The PDK used here is IHP SG13G2 with a modified .lib file: the timing, capacitance and power values were changed, while the .lef, .gds and wire RC files are unchanged. All results below are for the modified .lib, and differ from what the original PDK gives.

===== src/rtl/timestamp_ctr.sv =====
// timestamp_ctr -- free-running timestamp counter on a 10 Hz tick.
//
// A prescaler divides enabled CLK_10HZ ticks by PRESCALE; each wrap of the
// prescaler is a count event that advances TIMESTAMP. Overflow either wraps
// to zero or saturates at all-ones (SAT_MODE) and sets the sticky WRAP flag.
// A two-state snapshot handshake captures TIMESTAMP on request and holds it
// until acknowledged.
//
// Parameters:
//   WIDTH    counter/timestamp width, 8..48
//   PRESCALE enabled ticks per count event, 1..65535
//   SAT_MODE 0 = wrap at overflow, 1 = saturate at all-ones
// Ports:
//   CLK_10HZ   in   10 Hz clock, all state changes on rising edge
//   RESET      in   asynchronous active-high reset
//   EN         in   count enable
//   LOAD       in   synchronous preset strobe (priority over counting)
//   LOAD_VAL   in   preset value
//   SNAP_REQ   in   snapshot request
//   SNAP_ACK   in   snapshot consumed
//   WRAP_CLR   in   clears WRAP
//   TIMESTAMP  out  live count
//   SNAP_VAL   out  captured timestamp
//   SNAP_VALID out  SNAP_VAL holds a valid snapshot
//   WRAP       out  sticky overflow flag
module timestamp_ctr #(
   parameter int unsigned WIDTH    = 32,
   parameter int unsigned PRESCALE = 1,
   parameter int unsigned SAT_MODE = 0
) (
   input  logic             CLK_10HZ,
   input  logic             RESET,
   input  logic             EN,
   input  logic             LOAD,
   input  logic [WIDTH-1:0] LOAD_VAL,
   input  logic             SNAP_REQ,
   input  logic             SNAP_ACK,
   input  logic             WRAP_CLR,
   output logic [WIDTH-1:0] TIMESTAMP,
   output logic [WIDTH-1:0] SNAP_VAL,
   output logic             SNAP_VALID,
   output logic             WRAP
);

   localparam logic [15:0] PRE_LAST = 16'(PRESCALE - 1);

   typedef enum logic {
      SNAP_IDLE = 1'b0,
      SNAP_HOLD = 1'b1
   } snap_state_t;

   logic [15:0]      pre_cnt;
   logic [WIDTH-1:0] ts_q;
   logic [WIDTH-1:0] snap_q;
   logic             wrap_q;
   logic             count_evt;
   logic             at_max;
   logic             wrap_set;
   snap_state_t      snap_state;
   snap_state_t      snap_next;
   logic             snap_capture;

   // LOAD suppresses the count event even when the prescaler is at its end.
   assign count_evt = EN && !LOAD && (pre_cnt == PRE_LAST);
   assign at_max    = &ts_q;
   assign wrap_set  = count_evt && at_max;

   // Prescaler and live counter
   always_ff @(posedge CLK_10HZ or posedge RESET) begin
      if (RESET) begin
         pre_cnt <= '0;
         ts_q    <= '0;
      end else if (LOAD) begin
         pre_cnt <= '0;
         ts_q    <= LOAD_VAL;
      end else if (EN) begin
         if (pre_cnt == PRE_LAST) begin
            pre_cnt <= '0;
            if (!at_max)
               ts_q <= ts_q + WIDTH'(1);
            else if (SAT_MODE == 0)
               ts_q <= '0;
         end else begin
            pre_cnt <= pre_cnt + 16'd1;
         end
      end
   end

   // Sticky overflow flag; a coincident set beats the clear.
   always_ff @(posedge CLK_10HZ or posedge RESET) begin
      if (RESET)
         wrap_q <= 1'b0;
      else if (wrap_set)
         wrap_q <= 1'b1;
      else if (WRAP_CLR)
         wrap_q <= 1'b0;
   end

   // Snapshot FSM: state register
   always_ff @(posedge CLK_10HZ or posedge RESET) begin
      if (RESET)
         snap_state <= SNAP_IDLE;
      else
         snap_state <= snap_next;
   end

   // Snapshot FSM: next state; in HOLD the request is ignored, only ACK matters.
   always_comb begin
      snap_next    = snap_state;
      snap_capture = 1'b0;
      case (snap_state)
         SNAP_IDLE: begin
            if (SNAP_REQ) begin
               snap_next    = SNAP_HOLD;
               snap_capture = 1'b1;
            end
         end
         SNAP_HOLD: begin
            if (SNAP_ACK)
               snap_next = SNAP_IDLE;
         end
         default: snap_next = SNAP_IDLE;
      endcase
   end

   // Captures the pre-edge counter value, so a coincident LOAD or count
   // event is not visible in the snapshot.
   always_ff @(posedge CLK_10HZ or posedge RESET) begin
      if (RESET)
         snap_q <= '0;
      else if (snap_capture)
         snap_q <= ts_q;
   end

   assign TIMESTAMP  = ts_q;
   assign SNAP_VAL   = snap_q;
   assign SNAP_VALID = (snap_state == SNAP_HOLD);
   assign WRAP       = wrap_q;

endmodule


===== config.mk =====
export PLATFORM = ihp-sg13g2
export DESIGN_NAME = timestamp_ctr
export DESIGN_NICKNAME = d
export VERILOG_FILES = /design/src/rtl/timestamp_ctr.sv
export SDC_FILE = /design/constraint.sdc
export NUM_CORES = 1
export LEC_CHECK = 0
export BUFFER_PORTS_ARGS = -buffer_cell sg13g2_buf_2
export CAP_MARGIN = 10
export CORE_MARGIN = 20
export CORE_UTILIZATION = 35
export DETAILED_ROUTE_END_ITERATION = 10
export LIB_FILES = /design/modified/sg13g2_stdcell_typ_1p20V_25C.lib
export PLACE_DENSITY_LB_ADDON = 0.15
export SLEW_MARGIN = 20
export SYNTH_ARGS = -nofsm -noshare
export SYNTH_HDL_FRONTEND = slang
export SYNTH_SLANG_ARGS = --single-unit

===== constraint.sdc =====
create_clock -name CLK_10HZ -period 1.9 [get_ports CLK_10HZ]
set_input_delay 0.38 -clock CLK_10HZ [delete_from_list [all_inputs] [get_ports CLK_10HZ]]
set_output_delay 0.38 -clock CLK_10HZ [all_outputs]
set_load 0.01 [all_outputs]

===== ihp-sg13g2_excerpts/config.mk =====
# Excerpt of ihp-sg13g2/config.mk
# The design's config.mk overrides what is set with ?=.
export DONT_USE_CELLS += \
sg13g2_lgcp_1 \
sg13g2_sighold \
sg13g2_slgcp_1 \
sg13g2_dfrbp_2
export IO_PLACER_V ?= Metal2
export IO_PLACER_H ?= Metal3
export CORE_MARGIN ?= 17.5
export PLACE_DENSITY ?= 0.65
export MIN_ROUTING_LAYER    ?= Metal2
export MAX_ROUTING_LAYER    ?= Metal5

===== ihp-sg13g2_excerpts/tech.lef =====
# Excerpt of ihp-sg13g2/lef/sg13g2_tech.lef
LAYER Metal1
  TYPE ROUTING ;
  DIRECTION HORIZONTAL ;
  PITCH 0.42 ;
  WIDTH 0.16 ;
END Metal1
LAYER Metal2
  TYPE ROUTING ;
  DIRECTION VERTICAL ;
  PITCH 0.48 ;
  WIDTH 0.20 ;
END Metal2
LAYER Metal3
  TYPE ROUTING ;
  DIRECTION HORIZONTAL ;
  PITCH 0.42 ;
  WIDTH 0.20 ;
END Metal3
LAYER Metal4
  TYPE ROUTING ;
  DIRECTION VERTICAL ;
  PITCH 0.48 ;
  WIDTH 0.20 ;
END Metal4
LAYER Metal5
  TYPE ROUTING ;
  DIRECTION HORIZONTAL ;
  PITCH 0.42 ;
  WIDTH 0.20 ;
END Metal5
# Excerpt of ihp-sg13g2/lef/sg13g2_stdcell.lef
SITE CoreSite
  CLASS CORE ;
  SIZE 0.48 BY 3.78 ;
END CoreSite

===== ihp-sg13g2_excerpts/setRC.tcl =====
# Excerpt of ihp-sg13g2/setRC.tcl
# Resistance in kohm and capacitance in pF, per um of wire. Final timing uses extracted values instead.
set_layer_rc -layer Metal2 -resistance 2.53519E-03 -capacitance 1.69121E-04
set_layer_rc -layer Metal3 -resistance 1.54329E-03 -capacitance 1.82832E-04
set_layer_rc -layer Metal4 -resistance 6.31424E-04 -capacitance 1.66454E-04
set_layer_rc -layer Metal5 -resistance 6.84051E-04 -capacitance 8.57431E-05
set_wire_rc -signal -resistance 2.07259E-03 -capacitance 1.73072E-04
set_wire_rc -clock -resistance 2.48603E-03 -capacitance 1.44812E-04

===== ihp-sg13g2_excerpts/modified/cells.lib =====
/* modified .lib (not the original values) */
/* Excerpt of the modified library that the flow read. Cells: for some kinds of gate, the type with
   the most instances after synthesis. Some cells of the worst setup path after layout are included.
   Some of that path's arcs have their delay table, with only the index points near the path's slews
   and loads. Where several tables fit an arc's edges, the slowest sets its delay; tables that set
   no delay on this path are left out. The other tables are samples, cut to their first index
   points. Other cells, attributes and tables are omitted. */
/* /design/modified/sg13g2_stdcell_typ_1p20V_25C.lib (modified) */
library (sg13g2_stdcell_typ_1p20V_25C) {
  delay_model : table_lookup;
  capacitive_load_unit (1,pf);
  leakage_power_unit : "1pW";
  time_unit : "1ns";
  voltage_unit : "1V";
  nom_voltage : 1.2;
  power_lut_template (POWER_7x7ds1) {
    variable_1 : input_transition_time;
    variable_2 : total_output_net_capacitance;
  }
  lu_table_template (TIMING_DELAY_7x7ds1) {
    variable_1 : input_net_transition;
    variable_2 : total_output_net_capacitance;
  }
  power_lut_template (passive_POWER_7x1ds1) {
    variable_1 : input_transition_time;
  }
  cell (sg13g2_a22oi_1) {
    area : 10.8486;
    cell_leakage_power : 201.354;
    pin (Y) {
      direction : "output";
      function : "!((A1*A2)+(B1*B2))";
      max_capacitance : 0.3;
      timing () {
        related_pin : "A1";
        timing_sense : negative_unate;
        timing_type : combinational;
        cell_rise (TIMING_DELAY_7x7ds1) {
          index_1 ("0.0186, 0.0966");
          index_2 ("0.001, 0.0234, 0.039");
          values ( \
            "0.0508308, 0.174417, 0.259197", \
            "0.0771063, 0.205725, 0.290855" \
          );
        }
      }
    }
    pin (A1) {
      direction : "input";
      capacitance : 0.00332086;
      rise_capacitance : 0.00329621;
      fall_capacitance : 0.00334552;
    }
    pin (A2) {
      direction : "input";
      capacitance : 0.00331239;
      rise_capacitance : 0.00336735;
      fall_capacitance : 0.00325743;
    }
    pin (B1) {
      direction : "input";
      capacitance : 0.00325052;
      rise_capacitance : 0.0033973;
      fall_capacitance : 0.00310375;
    }
    pin (B2) {
      direction : "input";
      capacitance : 0.00322647;
      rise_capacitance : 0.00329431;
      fall_capacitance : 0.00315864;
    }
  }
  cell (sg13g2_and4_1) {
    area : 14.5152;
    cell_leakage_power : 290.146;
    pin (X) {
      direction : "output";
      function : "(A*B*C*D)";
      max_capacitance : 0.3;
      timing () {
        related_pin : "A";
        timing_sense : positive_unate;
        timing_type : combinational;
        cell_rise (TIMING_DELAY_7x7ds1) {
          index_1 ("0.0186, 0.0966, 0.174");
          index_2 ("0.001, 0.0234, 0.039");
          values ( \
            "0.105818, 0.182885, 0.225263", \
            "0.13379, 0.211494, 0.253797", \
            "0.156635, 0.235192, 0.277777" \
          );
        }
      }
    }
    pin (A) {
      direction : "input";
      capacitance : 0.00277263;
      rise_capacitance : 0.00275699;
      fall_capacitance : 0.00278827;
    }
    pin (B) {
      direction : "input";
      capacitance : 0.00292007;
      rise_capacitance : 0.0029604;
      fall_capacitance : 0.00287973;
    }
    pin (C) {
      direction : "input";
      capacitance : 0.00291469;
      rise_capacitance : 0.00296591;
      fall_capacitance : 0.00286347;
    }
    pin (D) {
      direction : "input";
      capacitance : 0.00292401;
      rise_capacitance : 0.00298627;
      fall_capacitance : 0.00286173;
    }
  }
  cell (sg13g2_buf_1) {
    area : 7.2576;
    cell_leakage_power : 152.237;
    pin (X) {
      direction : "output";
      function : "A";
      max_capacitance : 0.3;
      timing () {
        related_pin : "A";
        timing_sense : positive_unate;
        timing_type : combinational;
        cell_rise (TIMING_DELAY_7x7ds1) {
          index_1 ("0.0186, 0.0966");
          index_2 ("0.001, 0.0234, 0.039");
          values ( \
            "0.0407547, 0.0945583, 0.130291", \
            "0.0680389, 0.122367, 0.158157" \
          );
        }
      }
    }
    pin (A) {
      direction : "input";
      capacitance : 0.00199178;
      rise_capacitance : 0.0020176;
      fall_capacitance : 0.00196596;
    }
  }
  cell (sg13g2_dfrbpq_1) {
    area : 48.9888;
    cell_leakage_power : 709.617;
    pin (Q) {
      direction : "output";
      function : "IQ";
      max_capacitance : 0.3;
      timing () {
        related_pin : "CLK";
        timing_sense : non_unate;
        timing_type : rising_edge;
        cell_rise (TIMING_DELAY_7x7ds1) {
          index_1 ("0.0186, 0.0966");
          index_2 ("0.001, 0.0234, 0.039, 0.0648");
          values ( \
            "0.168817, 0.23928, 0.286062, 0.363681", \
            "0.209394, 0.280478, 0.327385, 0.404618" \
          );
        }
      }
    }
    pin (CLK) {
      direction : "input";
      capacitance : 0.00229883;
      rise_capacitance : 0.00246456;
      fall_capacitance : 0.00210549;
      internal_power () {
        rise_power (passive_POWER_7x1ds1) {
          index_1 ("0.0186, 0.0966, 0.174");
          values ( \
            "0.00673855, 0.0065029, 0.00651901" \
          );
        }
      }
    }
    pin (D) {
      direction : "input";
      capacitance : 0.00117828;
      rise_capacitance : 0.00116991;
      fall_capacitance : 0.00118667;
    }
    pin (RESET_B) {
      direction : "input";
      capacitance : 0.00422193;
      rise_capacitance : 0.00423017;
      fall_capacitance : 0.00421506;
    }
    ff (IQ,IQN) {
      clear : "RESET_B'";
      clocked_on : "CLK";
      next_state : "D";
    }
  }
  cell (sg13g2_inv_1) {
    area : 5.4432;
    cell_leakage_power : 154.358;
    pin (Y) {
      direction : "output";
      function : "!(A)";
      max_capacitance : 0.3;
      timing () {
        related_pin : "A";
        timing_sense : negative_unate;
        timing_type : combinational;
        cell_rise (TIMING_DELAY_7x7ds1) {
          index_1 ("0.0186, 0.0966, 0.174");
          index_2 ("0.001, 0.0234");
          values ( \
            "0.0189195, 0.0781051", \
            "0.0366467, 0.117189", \
            "0.0455026, 0.148148" \
          );
        }
      }
    }
    pin (A) {
      direction : "input";
      capacitance : 0.00249468;
      rise_capacitance : 0.0025397;
      fall_capacitance : 0.00244967;
    }
  }
  cell (sg13g2_mux2_1) {
    area : 18.144;
    cell_leakage_power : 381.825;
    pin (X) {
      direction : "output";
      function : "(!S*A0)+(S*A1)";
      max_capacitance : 0.3;
      timing () {
        related_pin : "A0";
        timing_sense : positive_unate;
        timing_type : combinational;
        cell_rise (TIMING_DELAY_7x7ds1) {
          index_1 ("0.0186, 0.0966");
          index_2 ("0.001, 0.0234, 0.039");
          values ( \
            "0.093315, 0.176728, 0.229158", \
            "0.135262, 0.219067, 0.271612" \
          );
        }
      }
      internal_power () {
        related_pin : "S";
        rise_power (POWER_7x7ds1) {
          index_1 ("0.0186, 0.0966");
          index_2 ("0.001, 0.0234, 0.039");
          values ( \
            "0.00862293, 0.0089845, 0.00901063", \
            "0.00853616, 0.00887939, 0.00893487" \
          );
        }
      }
    }
    pin (A0) {
      direction : "input";
      capacitance : 0.00266933;
      rise_capacitance : 0.00271009;
      fall_capacitance : 0.00262856;
    }
    pin (A1) {
      direction : "input";
      capacitance : 0.00276923;
      rise_capacitance : 0.00280982;
      fall_capacitance : 0.00272863;
    }
    pin (S) {
      direction : "input";
      capacitance : 0.0048483;
      rise_capacitance : 0.00489273;
      fall_capacitance : 0.00480387;
    }
  }
  cell (sg13g2_nand2_1) {
    area : 7.2576;
    cell_leakage_power : 135.68;
    pin (Y) {
      direction : "output";
      function : "!(A*B)";
      max_capacitance : 0.3;
    }
    pin (A) {
      direction : "input";
      capacitance : 0.00236646;
      rise_capacitance : 0.00240066;
      fall_capacitance : 0.00233226;
    }
    pin (B) {
      direction : "input";
      capacitance : 0.00244206;
      rise_capacitance : 0.00253874;
      fall_capacitance : 0.00234536;
    }
  }
  cell (sg13g2_nand4_1) {
    area : 10.8864;
    pin (Y) {
      direction : "output";
      function : "!(A*B*C*D)";
      max_capacitance : 0.3;
      timing () {
        related_pin : "B";
        timing_sense : negative_unate;
        timing_type : combinational;
        cell_fall (TIMING_DELAY_7x7ds1) {
          index_1 ("0.0186, 0.0966, 0.174");
          index_2 ("0.001, 0.0234");
          values ( \
            "0.0569786, 0.199358", \
            "0.0776836, 0.22498", \
            "0.0924288, 0.249276" \
          );
        }
      }
    }
    pin (A) {
      direction : "input";
      capacitance : 0.00235424;
      rise_capacitance : 0.00238003;
      fall_capacitance : 0.00232846;
    }
    pin (B) {
      direction : "input";
      capacitance : 0.00246848;
      rise_capacitance : 0.00254772;
      fall_capacitance : 0.00238923;
    }
    pin (C) {
      direction : "input";
      capacitance : 0.00248384;
      rise_capacitance : 0.0025735;
      fall_capacitance : 0.00239417;
    }
    pin (D) {
      direction : "input";
      capacitance : 0.00245946;
      rise_capacitance : 0.00255944;
      fall_capacitance : 0.00235948;
    }
  }
  cell (sg13g2_nor2_1) {
    area : 7.2576;
    cell_leakage_power : 171.652;
    pin (Y) {
      direction : "output";
      function : "!(A+B)";
      max_capacitance : 0.3;
    }
    pin (A) {
      direction : "input";
      capacitance : 0.00294946;
      rise_capacitance : 0.00292181;
      fall_capacitance : 0.0029771;
    }
    pin (B) {
      direction : "input";
      capacitance : 0.00283149;
      rise_capacitance : 0.00290299;
      fall_capacitance : 0.00275998;
    }
  }
  cell (sg13g2_nor4_2) {
    area : 21.7728;
    pin (Y) {
      direction : "output";
      function : "!(A+B+C+D)";
      max_capacitance : 0.6;
      timing () {
        related_pin : "B";
        timing_sense : negative_unate;
        timing_type : combinational;
        cell_rise (TIMING_DELAY_7x7ds1) {
          index_1 ("0.0966, 0.174");
          index_2 ("0.001, 0.0468, 0.078");
          values ( \
            "0.0909227, 0.281457, 0.409026", \
            "0.102316, 0.296108, 0.423947" \
          );
        }
      }
    }
    pin (A) {
      direction : "input";
      capacitance : 0.00558611;
      rise_capacitance : 0.00552158;
      fall_capacitance : 0.00565064;
    }
    pin (B) {
      direction : "input";
      capacitance : 0.00554565;
      rise_capacitance : 0.00552882;
      fall_capacitance : 0.00556246;
    }
    pin (C) {
      direction : "input";
      capacitance : 0.0055019;
      rise_capacitance : 0.00552915;
      fall_capacitance : 0.00547465;
    }
    pin (D) {
      direction : "input";
      capacitance : 0.00536795;
      rise_capacitance : 0.00554712;
      fall_capacitance : 0.00518878;
    }
  }
  cell (sg13g2_o21ai_1) {
    area : 9.072;
    cell_leakage_power : 144.37;
    pin (Y) {
      direction : "output";
      function : "!((A1+A2)*B1)";
      max_capacitance : 0.3;
      timing () {
        related_pin : "A2";
        timing_sense : negative_unate;
        timing_type : combinational;
        cell_rise (TIMING_DELAY_7x7ds1) {
          index_1 ("0.0186, 0.0966");
          index_2 ("0.001, 0.0234");
          values ( \
            "0.0731047, 0.270455", \
            "0.109872, 0.31499" \
          );
        }
      }
    }
    pin (A1) {
      direction : "input";
      capacitance : 0.00387728;
      rise_capacitance : 0.00398381;
      fall_capacitance : 0.00377076;
    }
    pin (A2) {
      direction : "input";
      capacitance : 0.00384169;
      rise_capacitance : 0.00405667;
      fall_capacitance : 0.00362671;
    }
    pin (B1) {
      direction : "input";
      capacitance : 0.00369107;
      rise_capacitance : 0.00379456;
      fall_capacitance : 0.00358759;
    }
  }
  cell (sg13g2_or3_1) {
    area : 12.7008;
    cell_leakage_power : 148.746;
    pin (X) {
      direction : "output";
      function : "(A+B+C)";
      max_capacitance : 0.3;
      timing () {
        related_pin : "C";
        timing_sense : positive_unate;
        timing_type : combinational;
        cell_fall (TIMING_DELAY_7x7ds1) {
          index_1 ("0.0966, 0.174");
          index_2 ("0.001, 0.0234");
          values ( \
            "0.169566, 0.260011", \
            "0.197238, 0.289252" \
          );
        }
      }
    }
    pin (A) {
      direction : "input";
      capacitance : 0.00290554;
      rise_capacitance : 0.00291739;
      fall_capacitance : 0.0028937;
    }
    pin (B) {
      direction : "input";
      capacitance : 0.00283095;
      rise_capacitance : 0.00287211;
      fall_capacitance : 0.00278979;
    }
    pin (C) {
      direction : "input";
      capacitance : 0.00269145;
      rise_capacitance : 0.00279932;
      fall_capacitance : 0.00258359;
    }
  }
  cell (sg13g2_xnor2_1) {
    area : 14.5152;
    cell_leakage_power : 235.668;
    pin (Y) {
      direction : "output";
      function : "!(A^B)";
      max_capacitance : 0.3;
      internal_power () {
        related_pin : "B";
        rise_power (POWER_7x7ds1) {
          index_1 ("0.0186, 0.0966");
          index_2 ("0.001, 0.0234, 0.039");
          values ( \
            "0.00660237, 0.00657493, 0.00642514", \
            "0.0063225, 0.00645335, 0.00642155" \
          );
        }
      }
    }
    pin (A) {
      direction : "input";
      capacitance : 0.00550935;
      rise_capacitance : 0.00554188;
      fall_capacitance : 0.00547683;
    }
    pin (B) {
      direction : "input";
      capacitance : 0.00498654;
      rise_capacitance : 0.00500742;
      fall_capacitance : 0.00496567;
    }
  }
  cell (sg13g2_xor2_1) {
    area : 14.5152;
    pin (X) {
      direction : "output";
      function : "(A^B)";
      max_capacitance : 0.3;
      timing () {
        related_pin : "B";
        timing_sense : positive_unate;
        timing_type : combinational;
        when : "!A";
        cell_fall (TIMING_DELAY_7x7ds1) {
          index_1 ("0.0186, 0.0966, 0.174");
          index_2 ("0.001, 0.0234");
          values ( \
            "0.063962, 0.112082", \
            "0.0886206, 0.137882", \
            "0.105412, 0.155913" \
          );
        }
      }
    }
    pin (A) {
      direction : "input";
      capacitance : 0.00563036;
      rise_capacitance : 0.00569738;
      fall_capacitance : 0.00556334;
    }
    pin (B) {
      direction : "input";
      capacitance : 0.0050329;
      rise_capacitance : 0.00511243;
      fall_capacitance : 0.00495336;
    }
  }
}

The following results are with the modified .lib, not the original.
**Word level (Yosys, flattened, before mapping)**

Cells that the tools add are included.
W data, S select, Z words.

- Bits in registers: 82
- Input bits: 39
- Output and inout port bits: 66
- Word-level logic and storage cells: 31

- Add/sub/neg operators: 2
- Muxes and demuxes: 13
- Bitwise gates (word level): 1
- Reduce and logical (&&, ||, !) cells: 10

Operator list:

| cell | count |
|---|---|
| $mux W32 | 4 |
| $mux W16 | 3 |
| $add A32 B1 Y32 const B | 1 |
| $reduce_and A32 Y1 | 1 |
| $add A16 B1 Y16 const B | 1 |
| $logic_not A16 Y1 | 1 |
| $reduce_bool A2 Y1 | 3 |
| $mux W1 | 5 |
| $logic_and A1 B1 Y1 | 3 |
| $pmux W1 S2 | 1 |
| $reduce_and A2 Y1 | 1 |
| $logic_not A1 Y1 | 1 |
| $not A1 Y1 | 1 |

**Logic depth before layout (Yosys ltp)**

- Depth after elaboration: 5
- Mapped depth: 8
- Mapped depth without buffers: 6

**Least setup slack after synthesis**

OpenSTA, ideal clock, no wires.

- Path kind: input to register
- From: input EN
- To: register ts_q[29], in the netlist TIMESTAMP[29]
- Library setup time: 0.142 ns
- Arrival: 1.087 ns
- Required time: 1.758 ns
- Slack: 0.671 ns
- Stages on the path: 7
- Buffers on the path: 1
- Cells stage by stage: nor2b_1 nand4_1 nand2b_2 buf_8 or3_1 xor2_1 o21ai_1

- Word-level cells in the longest chain between the ends: 2

RTL lines:

| element | RTL line | text |
|---|---|---|
| start, declared | 33 | `input logic EN,` |
| $reduce_bool A2 Y1 (no source line) | n/a |  |
| $reduce_and A2 Y1 (no source line) | n/a |  |
| end signal, assigned | 80 | `ts_q <= ts_q + WIDTH'(1);` |
| end, declared | 53 | `logic [WIDTH-1:0] ts_q;` |

Every way passes these cells.
A chain may end at the register's enable or synchronous reset.

**Final worst setup path**

- From: register ts_q[17], in the netlist TIMESTAMP[17]
- To: register ts_q[29], in the netlist TIMESTAMP[29]

- Word-level cells in the longest chain between the ends: 5
- Elaborated cells between the ends (all ways): 6
- Classes of those cells: add/sub: 1; mux: 4; reduce/logical: 1

RTL lines:

| element | RTL line | text |
|---|---|---|
| $add A32 B1 Y32 / $reduce_and A32 Y1 (equally long branches) | 80, 65 |  |
| $mux W32 (*) | 79 | `if (!at_max)` |
| $mux W32 (*) | 77 | `if (pre_cnt == PRE_LAST) begin` |
| $mux W32 (*) | 76 | `end else if (EN) begin` |
| $mux W32 (*) | 73 | `end else if (LOAD) begin` |

Every way passes the cells marked *; elsewhere a longest branch is shown, timed or not. The select of a mux whose other input is x is not followed.

**The excerpt's cells in the synthesized netlist**

Cells by type:

| cell | count | area of all instances (sq um) |
|---|---|---|
| dfrbpq_1 | 82 | 4017.1 |
| nand2_1 | 50 | 362.9 |
| mux2_1 | 33 | 598.8 |
| o21ai_1 | 32 | 290.3 |
| xnor2_1 | 27 | 391.9 |
| nor2_1 | 27 | 196.0 |
| xor2_1 | 20 | 290.3 |
| buf_1 | 14 | 101.6 |
| inv_1 | 14 | 76.2 |
| nand4_1 | 8 | 87.1 |
| and4_1 | 4 | 58.1 |
| nor4_2 | 3 | 65.3 |
| or3_1 | 2 | 25.4 |
| a22oi_1 | 1 | 10.8 |
| types not in the excerpt (14) | 44 | 444.5 |
| total | 361 | 7016.2 |

**Slew, load and delay along the final worst setup path**

Extracted parasitics: loads include the wires, and delays are computed at the effective capacitance, not at the whole load.

- Path kind: register to register
- Clock arrival at the launching flip-flop: 0.2176 ns

Arc by arc:

| cell | arc | transitions | wire delay to the input (ns) | input transition (ns) | fanout | load (pF) | arc delay (ns) |
|---|---|---|---|---|---|---|---|
| dfrbpq_1 | CLK -> Q | rise -> rise | 0.0000 | 0.0212 | 6 | 0.0272 | 0.2519 |
| nand4_1 | B -> Y | rise -> fall | 0.0004 | 0.1253 | 3 | 0.0169 | 0.1900 |
| nor4_2 | B -> Y | fall -> rise | 0.0003 | 0.1740 | 2 | 0.0078 | 0.1311 |
| nand3_1 | C -> Y | rise -> fall | 0.0001 | 0.0945 | 4 | 0.0135 | 0.1283 |
| or3_1 | C -> X | fall -> fall | 0.0001 | 0.1097 | 2 | 0.0130 | 0.2229 |
| xor2_1 | B -> X | fall -> fall | 0.0002 | 0.0772 | 1 | 0.0063 | 0.0940 |
| o21ai_1 | A2 -> Y | fall -> rise | 0.0001 | 0.0505 | 1 | 0.0035 | 0.1105 |

- Arrival: 1.3475 ns
- Required time: 1.9698 ns
- Slack: 0.6223 ns

The following results are with the modified .lib, not the original.
==> results.cfg <==
[clocking]
cts_tree = done
cts_setup_buffers = 0
cts_sinks = 82
cts_max_level = 4
root_buffer = buf_8
cts.clk_slew.worst_paths_ns = 0.02
cts_resized = 0
numCtsBuffers = 17
clockBufferDepth = 2
clk_latency_ns = 0.22
cts_hold_buf = 0

[place]
dp_slack_ns = 0.473
place.gp.congestion = 0.547
port_buffers = 104
dp_hpwl_um = 11300

[grt]
grt_max_degree = 17
grt_pass1_vias = 3148
grt_overflow = 0
antenna_found_initial = 0
grt_pass1_wl_um = 22100
grtUsageTotal_pct = 5.98

[flow_run]
drv_cap = 0

[route]
drtAntennaViolNets = 0
drt-total-wl_um = 14300
drc_errors = 0
drt-pass1-iter-count = 4
dr.first_iter.drc_count = 79
avgRoutedWirePerCell_um = 27.9
vias = 2853
via_per_inst = 5.56

[timing]
skew_ns = 0.00599
fin_crit_sh_pct = 67.2
period_needed_ns = 1.28
slew_headroom_pct = 86.0
worst_pin_slew_ns = 0.352
fin_setup_tns_ns = 0
setup_viol = 0
fmax_mhz = 783
hold_viol_final = 0
worst_hold_slack_ns = 0.286
slew_violations = 0
rsz0062_at_grt = false
worst_slack_ns = 0.622
drv_fanout = 1

[logic_synthesis]
synth.cell_area_um2 = 7020
synthMuxAreaShare_pct = 8.53
synthSimpleGateAreaFrac_pct = 17.1
syn_area_per_cell_um2 = 19.4
synth_nets = 400
synth_comb_area_leader = simple AND/OR/NAND/NOR gates
yosysWarnings = 1
ys_seq_area_share_pct = 57.3
synth_top_area_share_pct = 57.3
synthTopCellsByArea = dfrbpq_1 57%, mux2_1 8.5%, xnor2_1 5.6%, nand2_1 5.2%, o21ai_1 4.1%
synthFlopType = dfrbpq_1
synth_seq_cells = 82
yosys.area.top_type = dfrbpq_1
synthXorXnorAreaFrac_pct = 9.72
yosysUniqueCellTypes = 28
synthCells = 361
synth_compound_area_share_pct = 4.42

[pwr]
pwr-share-comb_pct = 13.5
power_density_nw_per_um2 = 476
swShare_pct = 20.9
power.share.clock_pct = 45.3
seqPwrFrac_pct = 41.2
p_int_uw = 3350
p_leak_uw = 1.16
switching_power_uw = 887
ir_worst_vdd_mv = 5.68

[critical_path]
timing.rr.end = TIMESTAMP[29]$_DFFE_PP0P_
worstReg2RegStart = TIMESTAMP[17]$_DFFE_PP0P_
ff2ff_path_depth = 6
arrival_ns = 1.35
worstSetupEndpointType = flop
slowest_delay_ns = 0.25
path_cells = nand4_1 -> nor4_2 -> nand3_1 -> or3_1 -> xor2_1 -> o21ai_1
cp_slowest_cell = dfrbpq_1
crit_family = simple AND/OR/NAND/NOR gates
start_kind = flop
critical_path_class = reg -> reg
r2r_setup_slack_ns = 0.62
path_max_fanout = 6
cp.required_ns = 1.97
crit_buf_inv = 0

[layout]
nNetsFinal = 540
nFillCells = 1141
final_cell_mix = 107 x buf_2, 82 x dfrbpq_1, 50 x nand2_1
drive_gt1_share_pct = 25.3
final_common_cell = buf_2
syn_to_final_growth_pct = 26.9
num_antenna_cells = 0

[status]
violations = fanout limit
status = finished with violations

[die]
core_area_um2 = 19200
die_area_um2 = 33000
taps = 0
die_w_um = 182
chipHeight_um = 182
num_rows = 36
io_pins = 105
start_util_pct = 36.5

[hold_path]
hp-class = in -> reg
hold_end = SNAP_VALID$_DFF_PP0_
hold_depth = 2
hold_start = SNAP_ACK
[final cells by class]
cell class | count | area, µm² | area share, %
Sequential cell | 82 | 4020 | 45.1
Multi-Input combinational cell | 249 | 2790 | 31.3
Timing Repair Buffer | 137 | 1200 | 13.4
Clock buffer | 17 | 749 | 8.42
Clock inverter | 14 | 76.2 | 0.856
Inverter | 14 | 76.2 | 0.856
[metrics by stage]
step                area (µm²)  total power (µW)  instances  util, %
floorplan                 7020              2010        361        -
global placement          8080              2340        482     42.1
detailed placement        8080              2350        482     42.1
CTS                       8900              4310        513     46.4
global route              8900              4440        513     46.4
finish                    8900              4240        513     46.4
[synthesized netlist by cell type, types with 4 or more instances]
cell type and count:
o21ai_1 32, buf_1 14, nor4_1 4, nor3_1 13
nor2b_1 5, nor2_1 27, and4_1 4, mux2_1 33
inv_1 14, dfrbpq_1 82, nand4_1 8, nand2_1 50
xnor2_1 27, nand3_1 10, xor2_1 20
[power groups by stage]
stage	Clock (µW)	Sequential, µW	Combinational, µW
floorplan	0	1780	223
global placement	0	1760	588
detailed placement	0	1760	591
CTS	1960	1760	590
global route	2030	1780	632
finish	1920	1750	572
[sequential cells by signal (all words and copies together) (netlist names)]
register and cells:
TIMESTAMP 32, WRAP 1, SNAP_VALID 1, SNAP_VAL 32
pre_cnt 16
[worst max-delay path by stage]
stage | startpoint | to | slack [ns] | depth (start not counted)
finish | TIMESTAMP[17]$_DFFE_PP0P_ | TIMESTAMP[29]$_DFFE_PP0P_ | 0.62 | 6
global route | TIMESTAMP[17]$_DFFE_PP0P_ | TIMESTAMP[29]$_DFFE_PP0P_ | 0.45 | 6
CTS | TIMESTAMP[17]$_DFFE_PP0P_ | TIMESTAMP[29]$_DFFE_PP0P_ | 0.61 | 6
detailed placement | EN | TIMESTAMP[24]$_DFFE_PP0P_ | 0.47 | 8
global placement | EN | TIMESTAMP[24]$_DFFE_PP0P_ | 0.50 | 8
floorplan | RESET | SNAP_VALID$_DFF_PP0_ | 0.18 | 1
[metal layers]
metal   share of wire, %  vias up  routed length [µm]  track usage [%]
Metal5                 0        -                   0                0
Metal4              0.18        0                  26                0
Metal3                49        9                7040             10.6
Metal2                51     1269                7240             13.7
Metal1                 -     1575                   -                -
[kinds of logic (layout without fill, tap and decap cells)]
family | Yosys count | in the layout
AND/OR/NAND/NOR | 135 | 135
AO/OA/AOI/OAI | 34 | 34
buffers and inverters | 30 | 182
flip-flops | 82 | 82
XOR/XNOR | 47 | 47
multiplexers | 33 | 33
(Power assumes the default switching activity.)
